[config.mk]
export PLATFORM = ihp-sg13g2
export DESIGN_NAME = collect_symbols
export DESIGN_NICKNAME = d
export VERILOG_FILES = /design/src/rtl/comm_sym_pkg.sv /design/src/rtl/sym_out_reg.sv /design/src/rtl/collect_symbols.sv
export SDC_FILE = /design/constraint.sdc
export NUM_CORES = 1
export LEC_CHECK = 0
export BUFFER_PORTS_ARGS = -buffer_cell sg13g2_buf_2
export CAP_MARGIN = 10
export CORE_ASPECT_RATIO = 0.5
export CORE_UTILIZATION = 50
export CTS_BUF_LIST = sg13g2_buf_8 sg13g2_buf_16
export CTS_CLUSTER_SIZE = 7
export DETAILED_ROUTE_END_ITERATION = 10
export PLACE_DENSITY = 0.72
export RECOVER_POWER = 25
export SETUP_SLACK_MARGIN = 0.1
export SYNTH_ARGS = -nofsm -noshare
export SYNTH_HDL_FRONTEND = slang
export SYNTH_HIERARCHICAL = 1
export SYNTH_SLANG_ARGS = --single-unit
[constraint.sdc]
create_clock -name CLK -period 2.4 [get_ports CLK]
set_input_delay 0.12 -clock CLK [delete_from_list [all_inputs] [get_ports CLK]]
set_output_delay 0.12 -clock CLK [all_outputs]
set_load 0.02 [all_outputs]
[src/rtl/comm_sym_pkg.sv]
// Shared definitions for the symbol collector: modulation mode codes,
// controller state codes and the bits-per-symbol lookup.
package comm_sym_pkg;

  localparam logic [1:0] MODE_BPSK  = 2'd0;
  localparam logic [1:0] MODE_QPSK  = 2'd1;
  localparam logic [1:0] MODE_16QAM = 2'd2;
  localparam logic [1:0] MODE_RSVD  = 2'd3;

  localparam logic [1:0] ST_EMPTY     = 2'd0;
  localparam logic [1:0] ST_FILL      = 2'd1;
  localparam logic [1:0] ST_FULL_WAIT = 2'd2;

  // log2(bits per symbol); the reserved code behaves as QPSK
  function automatic logic [1:0] bps_log2(input logic [1:0] mode);
    case (mode)
      MODE_BPSK:            bps_log2 = 2'd0;
      MODE_16QAM:           bps_log2 = 2'd2;
      MODE_QPSK, MODE_RSVD: bps_log2 = 2'd1;
      default:              bps_log2 = 2'd1;
    endcase
  endfunction

endpackage

[src/rtl/sym_out_reg.sv]
// One-entry valid/ready holding register for packed words.
module sym_out_reg
  import comm_sym_pkg::*;
#(
  parameter int unsigned WORD_W = 32,
  parameter int unsigned NSYM_W = 6
) (
  input  logic              clk_i,
  input  logic              rst_i,
  input  logic              in_valid_i,
  output logic              in_ready_o,
  input  logic [WORD_W-1:0] in_data_i,
  input  logic [NSYM_W-1:0] in_nsym_i,
  input  logic              in_partial_i,
  output logic              out_valid_o,
  input  logic              out_ready_i,
  output logic [WORD_W-1:0] out_data_o,
  output logic [NSYM_W-1:0] out_nsym_o,
  output logic              out_partial_o
);

  logic              valid_q;
  logic [WORD_W-1:0] data_q;
  logic [NSYM_W-1:0] nsym_q;
  logic              partial_q;

  // Space is available when empty or when the held word leaves this cycle
  assign in_ready_o = !valid_q || out_ready_i;

  // Load a new word whenever the slot is free; contents hold while stalled
  always_ff @(posedge clk_i or posedge rst_i) begin
    if (rst_i) begin
      valid_q   <= 1'b0;
      data_q    <= '0;
      nsym_q    <= '0;
      partial_q <= 1'b0;
    end else if (in_ready_o) begin
      valid_q <= in_valid_i;
      if (in_valid_i) begin
        data_q    <= in_data_i;
        nsym_q    <= in_nsym_i;
        partial_q <= in_partial_i;
      end
    end
  end

  assign out_valid_o   = valid_q;
  assign out_data_o    = data_q;
  assign out_nsym_o    = nsym_q;
  assign out_partial_o = partial_q;

endmodule

[src/rtl/collect_symbols.sv]
// Packs 1/2/4-bit symbols into WORD_W-bit words, LSB first, with flush
// support for partial words and a one-word output holding register.
module collect_symbols
  import comm_sym_pkg::*;
#(
  parameter  int unsigned WORD_W = 32,
  parameter  int unsigned SYM_W  = 4,
  localparam int unsigned NSYM_W = $clog2(WORD_W) + 1
) (
  input  logic              CLK,
  input  logic              RST,
  input  logic [1:0]        mode_i,
  input  logic              valid_i,
  input  logic [SYM_W-1:0]  data_i,
  output logic              ready_o,
  input  logic              flush_i,
  output logic              valid_o,
  input  logic              ready_i,
  output logic [WORD_W-1:0] data_o,
  output logic [NSYM_W-1:0] nsym_o,
  output logic              partial_o
);

  logic [1:0]        state_q, state_d;
  logic [WORD_W-1:0] asm_q, asm_d;
  logic [NSYM_W-1:0] cnt_q, cnt_d;
  logic [1:0]        lg_q, lg_d;
  logic              pend_q, pend_d;

  logic [1:0]        lg_eff;
  logic              accept;
  logic [SYM_W-1:0]  sym_mask;
  logic [NSYM_W+1:0] shamt;
  logic [WORD_W-1:0] asm_nxt;
  logic [NSYM_W-1:0] cnt_nxt;
  logic [NSYM_W-1:0] max_sym;
  logic              full;
  logic              emit;
  logic              hold_rdy;
  logic              push;

  // Registered only: never depends on valid_i
  assign ready_o = (state_q != ST_FULL_WAIT) && !pend_q;
  assign accept  = valid_i && ready_o;

  // Symbol width comes from mode_i on the first symbol, then stays latched
  assign lg_eff  = (state_q == ST_EMPTY) ? bps_log2(mode_i) : lg_q;
  assign max_sym = NSYM_W'(WORD_W >> lg_eff);

  // Keep only the low bps bits of the incoming symbol
  always_comb begin
    sym_mask = '0;
    for (int unsigned i = 0; i < SYM_W; i++) begin
      sym_mask[i] = (i < (32'd1 << lg_eff));
    end
  end

  assign shamt   = {2'b00, cnt_q} << lg_eff;
  assign asm_nxt = accept ? (asm_q | (WORD_W'(data_i & sym_mask) << shamt)) : asm_q;
  assign cnt_nxt = accept ? (cnt_q + NSYM_W'(1)) : cnt_q;

  // The word as it will look after this cycle's symbol is what gets emitted,
  // so a symbol arriving with flush_i is included, and a word completed by
  // that symbol goes out as full rather than partial.
  assign full = (cnt_nxt == max_sym);
  assign emit = full || ((flush_i || pend_q) && (cnt_nxt != '0));
  assign push = emit && hold_rdy;

  // Controller next-state: move to holding, wait on a full word, or keep filling
  always_comb begin
    state_d = state_q;
    asm_d   = asm_nxt;
    cnt_d   = cnt_nxt;
    lg_d    = lg_eff;
    pend_d  = 1'b0;
    if (push) begin
      state_d = ST_EMPTY;
      asm_d   = '0;
      cnt_d   = '0;
    end else if (full) begin
      state_d = ST_FULL_WAIT;
    end else begin
      state_d = (cnt_nxt == '0) ? ST_EMPTY : ST_FILL;
      pend_d  = emit;
    end
  end

  // Controller and assembly state
  always_ff @(posedge CLK or posedge RST) begin
    if (RST) begin
      state_q <= ST_EMPTY;
      asm_q   <= '0;
      cnt_q   <= '0;
      lg_q    <= 2'd1;
      pend_q  <= 1'b0;
    end else begin
      state_q <= state_d;
      asm_q   <= asm_d;
      cnt_q   <= cnt_d;
      lg_q    <= lg_d;
      pend_q  <= pend_d;
    end
  end

  sym_out_reg #(
    .WORD_W (WORD_W),
    .NSYM_W (NSYM_W)
  ) u_out (
    .clk_i         (CLK),
    .rst_i         (RST),
    .in_valid_i    (emit),
    .in_ready_o    (hold_rdy),
    .in_data_i     (asm_nxt),
    .in_nsym_i     (cnt_nxt),
    .in_partial_i  (!full),
    .out_valid_o   (valid_o),
    .out_ready_i   (ready_i),
    .out_data_o    (data_o),
    .out_nsym_o    (nsym_o),
    .out_partial_o (partial_o)
  );

endmodule

======== Word level (Yosys, flattened, before mapping) ========
Cells that the tools add are included.
word-level totals
  word-level logic and storage cells ...... 52
  input port bits ......................... 11
  output and inout port bits .............. 41
  memory bits (read-only) ................. 0
  bits in latches ......................... 0
  bits in registers ....................... 83
  memories ................................ 0
  bits in writable memories ............... 0
operators by class
  equality and inequality tests ........... 5
  div/mod/pow operators ................... 0
  muxes and demuxes ....................... 11
  reductions and logical operators ........ 16
  add/sub/neg operators ................... 1
  multiply operators ...................... 0
  bitwise operators ....................... 2
  order comparisons ....................... 4
  shift operators ......................... 4
operators by type and width
  operator                                             count
  < comparator 1 x 32 -> 1 bit (first input constant)  2
  < comparator 2 x 32 -> 1 bit (first input constant)  2
  two-way mux 32 bit                                   2
  bitwise OR 32 bit                                    1
  << shifter 1 x 2 -> 32 bit (first input constant)    1
  << shifter 4 x 8 -> 32 bit                           1
  two-way mux 6 bit                                    2
  << shifter 6 x 2 -> 8 bit                            1
  adder 6 x 1 -> 6 bit (second input constant)         1
  == test 6 bit                                        1
  logical NOT 6 bit                                    1
  two-way mux 2 bit                                    3
  case mux 2 bit (3 select lines)                      1
  nonzero test 6 bit                                   1
  >> shifter 6 x 2 -> 6 bit (first input constant)     1
  bitwise AND 4 bit                                    1
  == test 2 bit (second input constant)                2
  logical AND 1 bit                                    4
  logical NOT 2 bit                                    2
  logical NOT 1 bit                                    3
  logical OR 1 bit                                     3
  two-way mux 1 bit                                    3
  == test 2 x 1 -> 1 bit (second input constant)       1
  inequality test 2 bit (second input constant)        1
  other kinds (2)                                      2

======== Logic depth before layout (Yosys ltp) ========
Gate-level depths: netlist of the first run.
  word-level depth ........................ 11
  depth in mapped cells ................... 14
  depth with buffers taken out ............ 10

======== Hierarchy ========
Netlist of the first run, hierarchy kept.
by module, submodules not included
  module           sequential area each (sq um)  cells each  instances  area each (sq um)
  collect_symbols  2106.5                        325         1          4784.2
  sym_out_reg      1959.6                        87          1          2783.3

======== Worst setup path after synthesis of the first run ========
No wires, ideal clock.
  kind .................................... register -> register
  start ................................... reg state_q[1]
  end ..................................... reg u_out.data_q[10], in the netlist u_out/out_data_o[10]
  path slack .............................. 723 ps
  buffers on the path ..................... 3
  clock period less this slack ............ 1677 ps
  data arrival time ....................... 1558 ps
  data required time ...................... 2281 ps
  cell stages (with the launch flop) ...... 13
  setup time .............................. 119 ps
  path through ............................ dfrbpq_1 -> nor2b_1 -> nor3_2 -> or3_1 -> a221oi_1 -> a221oi_1 -> or2_1 -> buf_1 -> nand2_1 -> nand2_2 -> buf_8 -> buf_8 -> mux2_1
between the ends
  cells in the longest elaborated chain, start to end .. 8
  elaborated cells on any way between the ends .. 22
  those cells by class .................... 4 x order compare; 2 x eq/ne; 4 x shift; 3 x mux; 2 x bitwise; 7 x reduce/logical
ends and longest elaborated chain
  element                                 RTL line               text
  start: declaration                      collect_symbols.sv:24  logic [1:0] state_q, state_d;
  start signal: assignment                collect_symbols.sv:97  state_q <= state_d;
  inequality test 2 bit                   collect_symbols.sv:43  assign ready_o = (state_q != ST_FULL_WAIT) && !pend_q;
  logical AND 1 bit                       collect_symbols.sv:43
  logical AND 1 bit                       collect_symbols.sv:44  assign accept = valid_i && ready_o;
  two-way mux 6 bit                       collect_symbols.sv:60  assign cnt_nxt = accept ? (cnt_q + NSYM_W'(1)) : cnt_q;
  nonzero test 6 bit                      collect_symbols.sv:66  assign emit = full || ((flush_i || pend_q) && (cnt_nxt != '0));
  logical AND 1 bit                       collect_symbols.sv:66
  logical OR 1 bit *                      collect_symbols.sv:66
  net emit                                collect_symbols.sv:38  logic emit;
  AND reduction 2 bit (no source line) *  --
  end signal: assignment                  sym_out_reg.sv:40      data_q <= in_data_i;
  end: declaration                        sym_out_reg.sv:23      logic [WORD_W-1:0] data_q;
Mark *: on every way through the listed nets, which the timed path passes. The rest lies on a longest branch.
A chain may end at the register's enable or synchronous reset.

======== Worst setup path in the final report of the first run ========
  start ................................... reg state_q[1]
  end ..................................... reg u_out.data_q[9], in the netlist u_out/out_data_o[9]
The elaborated chain is that of the path after synthesis.

==> results.yml, run 1 <==
status:
  status: "complete, but fails checks"
  violations: "max-fanout violations"
global_routing:
  grt_pass1_vias: 3234
  grt-ovfl-total: 0
  grt_max_degree: 17
  grt_pass1_wl_um: 21300
  antenna_found_initial: 0
  grt.total_usage_pct: 7.45
critical_path:
  regToRegStartpoint: "state_q[1]"
  startpoint: "state_q[1]"
  arrival_ns: 2.15
  cp.required_ns: 2.58
  startpoint_type: "flop"
  cp_max_fo: 8
  crit_type: "flop to flop"
  r2r_cells: 10
  end_kind: "flop"
min_path:
  hp-start: "ready_i"
  hold_class: "primary input to flop"
  min_path_cells: 3
synth:
  yosysSeqAreaShare_pct: 53.7
  synth_area_per_cell_um2: 18.4
  synth_seq_cells: 83
  synth_area_leader_cell: "dfrbpq_1"
  synthesis.area_um2: 7570
  ys_types: 36
  yosys_warnings: 4
  syn_inst: 412
  synth_ff_type: "dfrbpq_1"
  synth_area_leaders: "dfrbpq_1, mux2_1, a21oi_1"
  synthesis.nets: 423
  synth_top_area_share_pct: 53.7
clock_tree:
  cts_root_buffer: "buf_8"
  cts.path.max_buffers: 2
  postCtsResizedCells: 0
  clkLatencyLatePin_ns: 0.30
  cts_tree: "done"
  cts_setup_buffers: 0
  numCtsBuffers: 17
  cts.sinks: 83
  htreeDepth: 4
  hold_buffers: 0
  clk_pin_slew_ns: 0.03
timing:
  setup_viol_count_final: 0
  max-slew-margin-rel_pct: 80.9
  finalWorstSetupSlack_ns: 0.427
  hold_slack_ns: 0.0626
  hold_viol: 0
  finClkSkew_ns: 0.00365
  drv_fanout: 1
  tightest_slew_ns: 0.480
  post-route-period-util_pct: 82.2
  fin_setup_tns_ns: 0
  grt_setup_unrepaired: "false"
  fmax_ghz: 0.507
  slew_viol_final: 0
  period_needed_ns: 1.97
routing:
  via_per_inst: 6.10
  wirelength_um: 13600
  postRouteAntennaNets: 0
  drt_iter0_markers: 171
  drt_first_pass_iters: 4
  wire_per_inst_um: 26.7
  drc: 0
  num_vias: 3106
cells_and_area:
  ff_latch_area_um2: 4070
  layout_commonest_cell: "dfrbpq_1"
  fin_nets: 509
  multi_input_area_um2: 2920
  layout-drive-gt1-share_pct: 19.6
  fill_cells: 712
  mostFrequentLayoutCells: "dfrbpq_1, inv_1, buf_2"
  area_growth_pct: 16.5
  n_antenna_cell: 0
placement:
  post-place-ws_ns: 0.449
  place_congestion: 0.470
  portBuffers: 51
  dp_hpwl_um: 10200
pwr:
  vdd_ir_drop_max_mv: 7.89
  fin_total_pwr_uw: 5460
  leakagePower_uw: 0.413
  power_per_cell_area_nw_per_um2: 619
die:
  dieArea_um2: 25500
  core_area_um2: 14400
  num_rows: 22
  dieHeight_um: 122
  die_w_um: 209
  num_tap_cells: 0
  start_util_pct: 52.5
  io_pins: 52
job:
  drv_cap: 0
-- cells in the mapped netlist, drive strengths merged (3+ instances only) --
library cell,count
dfrbpq,83
xnor2,6
a221oi,7
nand2b,10
nor2,48
nor3,3
nand3,10
and3,6
and2,8
a22oi,9
nand2,13
a21o,5
o21ai,12
mux2,44
buf,20
a21oi,44
inv,50
nor2b,11
or2,6
nand4,6
nor4,6
-- sequential cells by signal, summed over array words and instances, names as in the netlist, 2 cells and up --
signal and count:
u_out/out_data_o 32, cnt_q 6, lg_q 2, state_q 2, asm_q 32, u_out/out_nsym_o 6
-- cell type report --
type / count / share of cell area, %
clock buffers: 17 / 8.50
clock inverters: 13 / 0.803
multi-input cells: 259 / 33.1
repair buffers: 87 / 8.38
flip-flops and latches: 83 / 46.1
inverters: 50 / 3.11
-- metal layers --
metal | GRT usage (%) | vias to the layer above | routed length (um)
Metal2 | 17.3 | 1417 | 6710
Metal3 | 13.1 | 56 | 6620
Metal4 | 0 | 0 | 240
Metal1 | - | 1633 | -
Metal5 | 0 | - | 0
-- worst paths after layout --
path | end | slack, ns
setup / recovery | u_out/out_data_o[9] | 0.43
hold / removal | state_q[1] | 0.06
setup reg to reg | u_out/out_data_o[9] | 0.43
hold reg to reg | asm_q[10] | 0.29
max in group asynchronous | state_q[0] | 1.66
min in group asynchronous | u_out/out_data_o[21] | 0.14
-- report_power, final --
group / internal [uW] / switching [uW] / total [uW]
Clock: 1010 / 458 / 1470
Combinational: 647 / 883 / 1530
Sequential: 2340 / 115 / 2460
Total: 4000 / 1460 / 5460
-- metrics by stage --
| step | cell area, um2 | instances | util (%) |
|---|---|---|---|
| after CTS | 8820 | 509 | 61.2 |
| after global placement | 8000 | 479 | 55.5 |
| after detailed placement | 8000 | 479 | 55.5 |
| after floorplan | 7570 | 412 | - |
| after global routing | 8820 | 509 | 61.2 |
| final | 8820 | 509 | 61.2 |
-- critical path, stage by stage, from the launching register on --
cell and delay, ns:
dfrbpq_1 0.25, nor2b_1 0.25, nor3_2 0.14, or3_1 0.17, a221oi_1 0.17, a221oi_1 0.07
or2_1 0.17, nand2_1 0.07, nand2_2 0.15, buf_1 0.23, mux2_1 0.18
-- logic make-up after synthesis --
family,after synthesis,synth area share [%]
AND/OR/NAND/NOR,131,16.3
flip-flops,83,53.7
AO/OA/AOI/OAI,77,10.3
buffers and inverters,70,7.72
multiplexers,44,10.5
XOR/XNOR,7,1.34
(Power assumes the default switching activity.)
==> inputs of run 2 (changes only) <==
--- a/config.mk
+++ b/config.mk
@@ -12,7 +12,7 @@
 export CTS_BUF_LIST = sg13g2_buf_8 sg13g2_buf_16
 export CTS_CLUSTER_SIZE = 7
 export DETAILED_ROUTE_END_ITERATION = 10
-export PLACE_DENSITY = 0.72
+export PLACE_DENSITY = 0.75
 export RECOVER_POWER = 25
 export SETUP_SLACK_MARGIN = 0.1
 export SYNTH_ARGS = -nofsm -noshare
==> constraint.sdc (replaced) <==
create_clock -name CLK -period 1.6 [get_ports CLK]
set_input_delay 0.08 -clock CLK [delete_from_list [all_inputs] [get_ports CLK]]
set_output_delay 0.08 -clock CLK [all_outputs]
set_load 0.02 [all_outputs]
==> run 2 against run 1 <==
  * The flow finishes with violations (max-fanout violations, negative setup slack)
  * Die area did not move
  * Utilization up 8.4 points
  * Design area increased by 14%
==> results.yml, run 2 (synthesis gave the netlist of run 1 again) <==
clock_tree:
  htreeDepth: 4
  clk_pin_slew_ns: 0.03
  cts_root_buffer: "buf_8"
  cts.path.max_buffers: 2
  clkLatencyLatePin_ns: 0.30
  cts.sinks: 83
  numCtsBuffers: 17
  cts_tree: "done"
critical_path:
  end_kind: "flop"
  cp.required_ns: 1.77
  startpoint_type: "flop"
  cp_max_fo: 8
  reg2reg_slack_ns: -0.16
  regToRegStartpoint: "cnt_q[1]"
  r2r_cells: 11
  arrival_ns: 1.93
  crit_type: "flop to flop"
  reg2reg_to: "asm_q[21]"
pwr:
  power_per_cell_area_nw_per_um2: 906
  fin_total_pwr_uw: 9080
  leakagePower_uw: 0.361
  vdd_ir_drop_max_mv: 11.5
timing:
  tightest_slew_ns: 0.227
  hold_viol: 0
  setup_viol_count_final: 77
  finClkSkew_ns: 0.0182
  period_needed_ns: 1.76
  slew_viol_final: 0
  finalWorstSetupSlack_ns: -0.160
  fmax_ghz: 0.568
  grt_setup_unrepaired: "true"
  drv_fanout: 1
  hold_slack_ns: 0.156
  max-slew-margin-rel_pct: 90.9
  fin_setup_tns_ns: -10.11
  post-route-period-util_pct: 110
placement:
  post-place-ws_ns: -0.0690
  place_congestion: 0.475
  dp_hpwl_um: 11200
  portBuffers: 51
global_routing:
  grt-ovfl-total: 0
  antenna_found_initial: 0
  grt_pass1_wl_um: 24100
  grt_pass1_vias: 3765
  grt_max_degree: 17
  grt.total_usage_pct: 8.32
cells_and_area:
  layout_commonest_cell: "buf_1"
  fin_util_pct: 69.6
  multi_input_area_um2: 2990
  n_antenna_cell: 0
  fill_cells: 626
  mostFrequentLayoutCells: "buf_1, dfrbpq_1, buf_2"
  area_growth_pct: 32.5
  ff_latch_area_um2: 4070
  layout-drive-gt1-share_pct: 25.8
  fin_nets: 613
die:
  start_util_pct: 52.5
  die_w_um: 209
  io_pins: 52
  core_area_um2: 14400
  num_tap_cells: 0
  num_rows: 22
  dieArea_um2: 25500
  dieHeight_um: 122
min_path:
  hold_class: "primary input to async pin"
routing:
  wirelength_um: 15500
  via_per_inst: 5.89
  num_vias: 3610
  drt_iter0_markers: 212
  postRouteAntennaNets: 0
  drt_first_pass_iters: 4
  wire_per_inst_um: 25.3
  drc: 0
status:
  status: "complete, but fails checks"
  violations: "max-fanout violations, negative setup slack"
job:
  drv_cap: 0
## run 2: cell types whose count changed in the layout (fill, tap and decap cells not counted), moves of 3 or more
cell	change
buf_8	+8
a21oi_2	+6
buf_2	+24
buf_4	+3
buf_16	+4
buf_1	+63
nand2_1	-3
nand2_2	+3
a21oi_1	-6
## run 2: through the flow
stage | cells | cell area [um2]
floorplan | 412 | 7630
global placement | 559 | 8800
detailed placement | 559 | 8800
CTS | 599 | 9750
global route | 613 | 10000
finish | 613 | 10000
## run 2: how the worst max path moves through the flow
stage               slack [ns]                   end       start  cells after the start
detailed placement       -0.07  u_out/out_data_o[11]  state_q[1]                     11
global placement         -0.04  u_out/out_data_o[18]  state_q[1]                     10
CTS                      -0.08   u_out/out_data_o[8]  state_q[1]                     12
floorplan                 0.03  u_out/out_data_o[10]  state_q[0]                     14
global route             -0.29             asm_q[31]    cnt_q[3]                     10
finish                   -0.16             asm_q[21]    cnt_q[1]                     11
## run 2: power by group
group / switching [uW] / internal [uW] / total, uW
logic: 1590 / 1600 / 3190
clock network: 684 / 1520 / 2200
registers: 170 / 3520 / 3690
total: 2440 / 6640 / 9080
## run 2: area by class of cell
cell class	count	share of cell area, %
sequential	83	40.6
multi-input combinational	259	29.8
timing repair buffer	191	18.5
clock buffer	17	7.47
inverter	50	2.88
clock inverter	13	0.706
## run 2: critical path: stages, from the launching register on
cell and delay (ns):
dfrbpq_1 0.21, nand2_2 0.11, buf_1 0.10, nor4_2 0.20
nand2_1 0.10, o21ai_1 0.13, o21ai_1 0.12, buf_1 0.10
a221oi_1 0.22, buf_4 0.20, buf_8 0.10, nor2_1 0.04
## run 2: per-layer routing
metal / track usage, % / up-vias / routed length [um]
Metal1: - / 1854 / -
Metal2: 20.3 / 1629 / 7890
Metal3: 13.7 / 127 / 6880
Metal4: 0.260 / 0 / 725
Metal5: 0 / - / 0
## run 2: what timing repair did
item / CTS / global route
pin swaps: 9 / 18
hold buffers: 0 / 2
gates resized for setup: 10 / 21
setup buffers: 10 / 12
endpoints found under the hold margin: 0 / 2
setup endpoints to repair: 77 / 81
==> inputs of run 3 (changes only) <==
--- a/config.mk
+++ b/config.mk
@@ -12,7 +12,7 @@
 export CTS_BUF_LIST = sg13g2_buf_8 sg13g2_buf_16
 export CTS_CLUSTER_SIZE = 7
 export DETAILED_ROUTE_END_ITERATION = 10
-export PLACE_DENSITY = 0.75
+export PLACE_DENSITY = 0.85
 export RECOVER_POWER = 25
 export SETUP_SLACK_MARGIN = 0.1
 export SYNTH_ARGS = -nofsm -noshare
==> run 3 against run 2 <==
  * The run still ends with max-fanout violations, negative setup slack unresolved
  * Critical path depth is the same
  * Wire length grew 60%
  * Sequential cell count is the same
  * Total power rose by 15%
  * Via count rose by 30%
  * First-iteration DRC count rose to 2.7 times the previous value
  * Design area is 7.9% higher
  * Clock power rose by 4%
  * Clock skew fell by 0.012 ns
  * Largest cell class unchanged
==> results.yml, run 3 (synthesis gave the netlist of run 1 again) <==
routing:
  wirelength_um: 24800
  wire_per_inst_um: 39.1
  wl_metal4_um: 4210
  via_per_inst: 7.40
  num_vias: 4700
  routed-wl-metal3_um: 9620
  drc: 0
  postRouteAntennaNets: 0
  drt_first_pass_iters: 5
  metal2_length_um: 10500
  drt_iter0_markers: 581
die:
  num_tap_cells: 0
  io_pins: 52
  start_util_pct: 52.5
  core_area_um2: 14400
  die_w_um: 209
  dieArea_um2: 25500
  dieHeight_um: 122
  num_rows: 22
timing:
  period_needed_ns: 1.92
  grt_setup_unrepaired: "true"
  tightest_slew_ns: 0.311
  fin_setup_tns_ns: -21.52
  drv_fanout: 1
  slew_viol_final: 0
  hold_slack_ns: 0.0255
  fmax_ghz: 0.521
  finalWorstSetupSlack_ns: -0.321
  hold_viol: 0
  finClkSkew_ns: 0.00614
  setup_viol_count_final: 81
  post-route-period-util_pct: 120
  max-slew-margin-rel_pct: 87.6
critical_path:
  regToRegStartpoint: "state_q[0]"
  arrival_ns: 2.10
  startpoint_type: "flop"
  cp_max_fo: 5
  r2r_cells: 11
  end_kind: "flop"
  cp.required_ns: 1.78
  startpoint: "state_q[0]"
  crit_type: "flop to flop"
clock_tree:
  cts.path.max_buffers: 2
  htreeDepth: 4
  numCtsBuffers: 17
  clkLatencyLatePin_ns: 0.30
  cts.sinks: 83
  clk_pin_slew_ns: 0.03
  cts_root_buffer: "buf_8"
  cts_tree: "done"
cells_and_area:
  layout-drive-gt1-share_pct: 34.5
  area_growth_pct: 42.9
  n_antenna_cell: 0
  fin_nets: 635
  ff_latch_area_um2: 4070
  fill_cells: 455
  multi_input_area_um2: 3170
  mostFrequentLayoutCells: "buf_1, dfrbpq_1, buf_2"
  layout_commonest_cell: "buf_1"
global_routing:
  grt_max_degree: 17
  antenna_found_initial: 0
  grt_pass1_vias: 4296
  grt_pass1_wl_um: 31100
  grt-ovfl-total: 0
  grt.total_usage_pct: 10.9
placement:
  portBuffers: 51
  dp_hpwl_um: 11000
  place_congestion: 0.483
min_path:
  hp-start: "ready_i"
  hold_class: "primary input to flop"
  min_path_cells: 3
pwr:
  leakagePower_uw: 0.355
  fin_total_pwr_uw: 10500
  vdd_ir_drop_max_mv: 20.4
  power_per_cell_area_nw_per_um2: 968
job:
  drv_cap: 0
status:
  violations: "max-fanout violations, negative setup slack"
  status: "complete, but fails checks"
-- run 3: changes by cell type in the layout (fill, tap and decap cells not counted), moves of 3 or more --
cell / before / now
nor2_1: 27 / 14
buf_2: 75 / 78
inv_1: 60 / 57
a21oi_2: 8 / 30
buf_8: 9 / 15
buf_1: 97 / 101
inv_2: 2 / 5
a21oi_1: 36 / 14
nor2_2: 21 / 34
buf_16: 20 / 29
-- run 3: per-layer routing --
layer   vias up  global-route usage (%)  share of wire (%)
Metal1     1899                       -                  -
Metal2     2176                    28.1                 42
Metal3      553                    15.4                 39
Metal4       72                    2.38                 17
Metal5        -                   0.108                1.8
-- run 3: critical path, cell delays in order, from the launching register on --
cell      delay (ns)
dfrbpq_2        0.22
buf_2           0.09
or3_1           0.17
buf_1           0.14
a21o_1          0.16
and2_1          0.15
nand4_1         0.22
a221oi_1        0.23
buf_2           0.17
a21oi_2         0.09
buf_1           0.10
nor2_2          0.06
-- run 3: path summary, 6_finish.rpt --
check	endpoint	slack, ns
max in group asynchronous	asm_q[10]	0.85
min	state_q[1]	0.03
min reg2reg	asm_q[8]	0.30
min in group asynchronous	u_out/out_data_o[11]	0.16
max reg2reg	asm_q[3]	-0.32
max	asm_q[3]	-0.32
-- run 3: layout make-up --
| class | count | area share, % |
|---|---|---|
| Sequential cell | 83 | 37.6 |
| Inverter | 50 | 2.72 |
| Timing Repair Buffer | 213 | 22.8 |
| Clock buffer | 17 | 6.93 |
| Multi-Input combinational cell | 259 | 29.3 |
| Clock inverter | 13 | 0.654 |
-- run 3: per-stage QoR --
step,instance area (um2),std cells,utilization (%),setup WS [ns]
finish,10800,635,75.1,-0.321
detailed placement,8700,548,60.4,-0.126
global route,10800,635,75.1,-0.390
global placement,8700,548,60.4,-0.0176
CTS,10300,611,71.2,-0.0393
floorplan,7630,412,-,0.0292
-- run 3: what timing repair did --
item,in CTS,in global routing
pin swaps,38,34
resized for setup,60,58
endpoints found under the setup margin,77,81
setup buffers,33,23
endpoints found under the hold margin,0,1
hold buffers,0,1
-- run 3: report_power, final --
part           switching [uW]  internal [uW]
Clock                     764           1520
Sequential                222           3520
Combinational            2230           2220
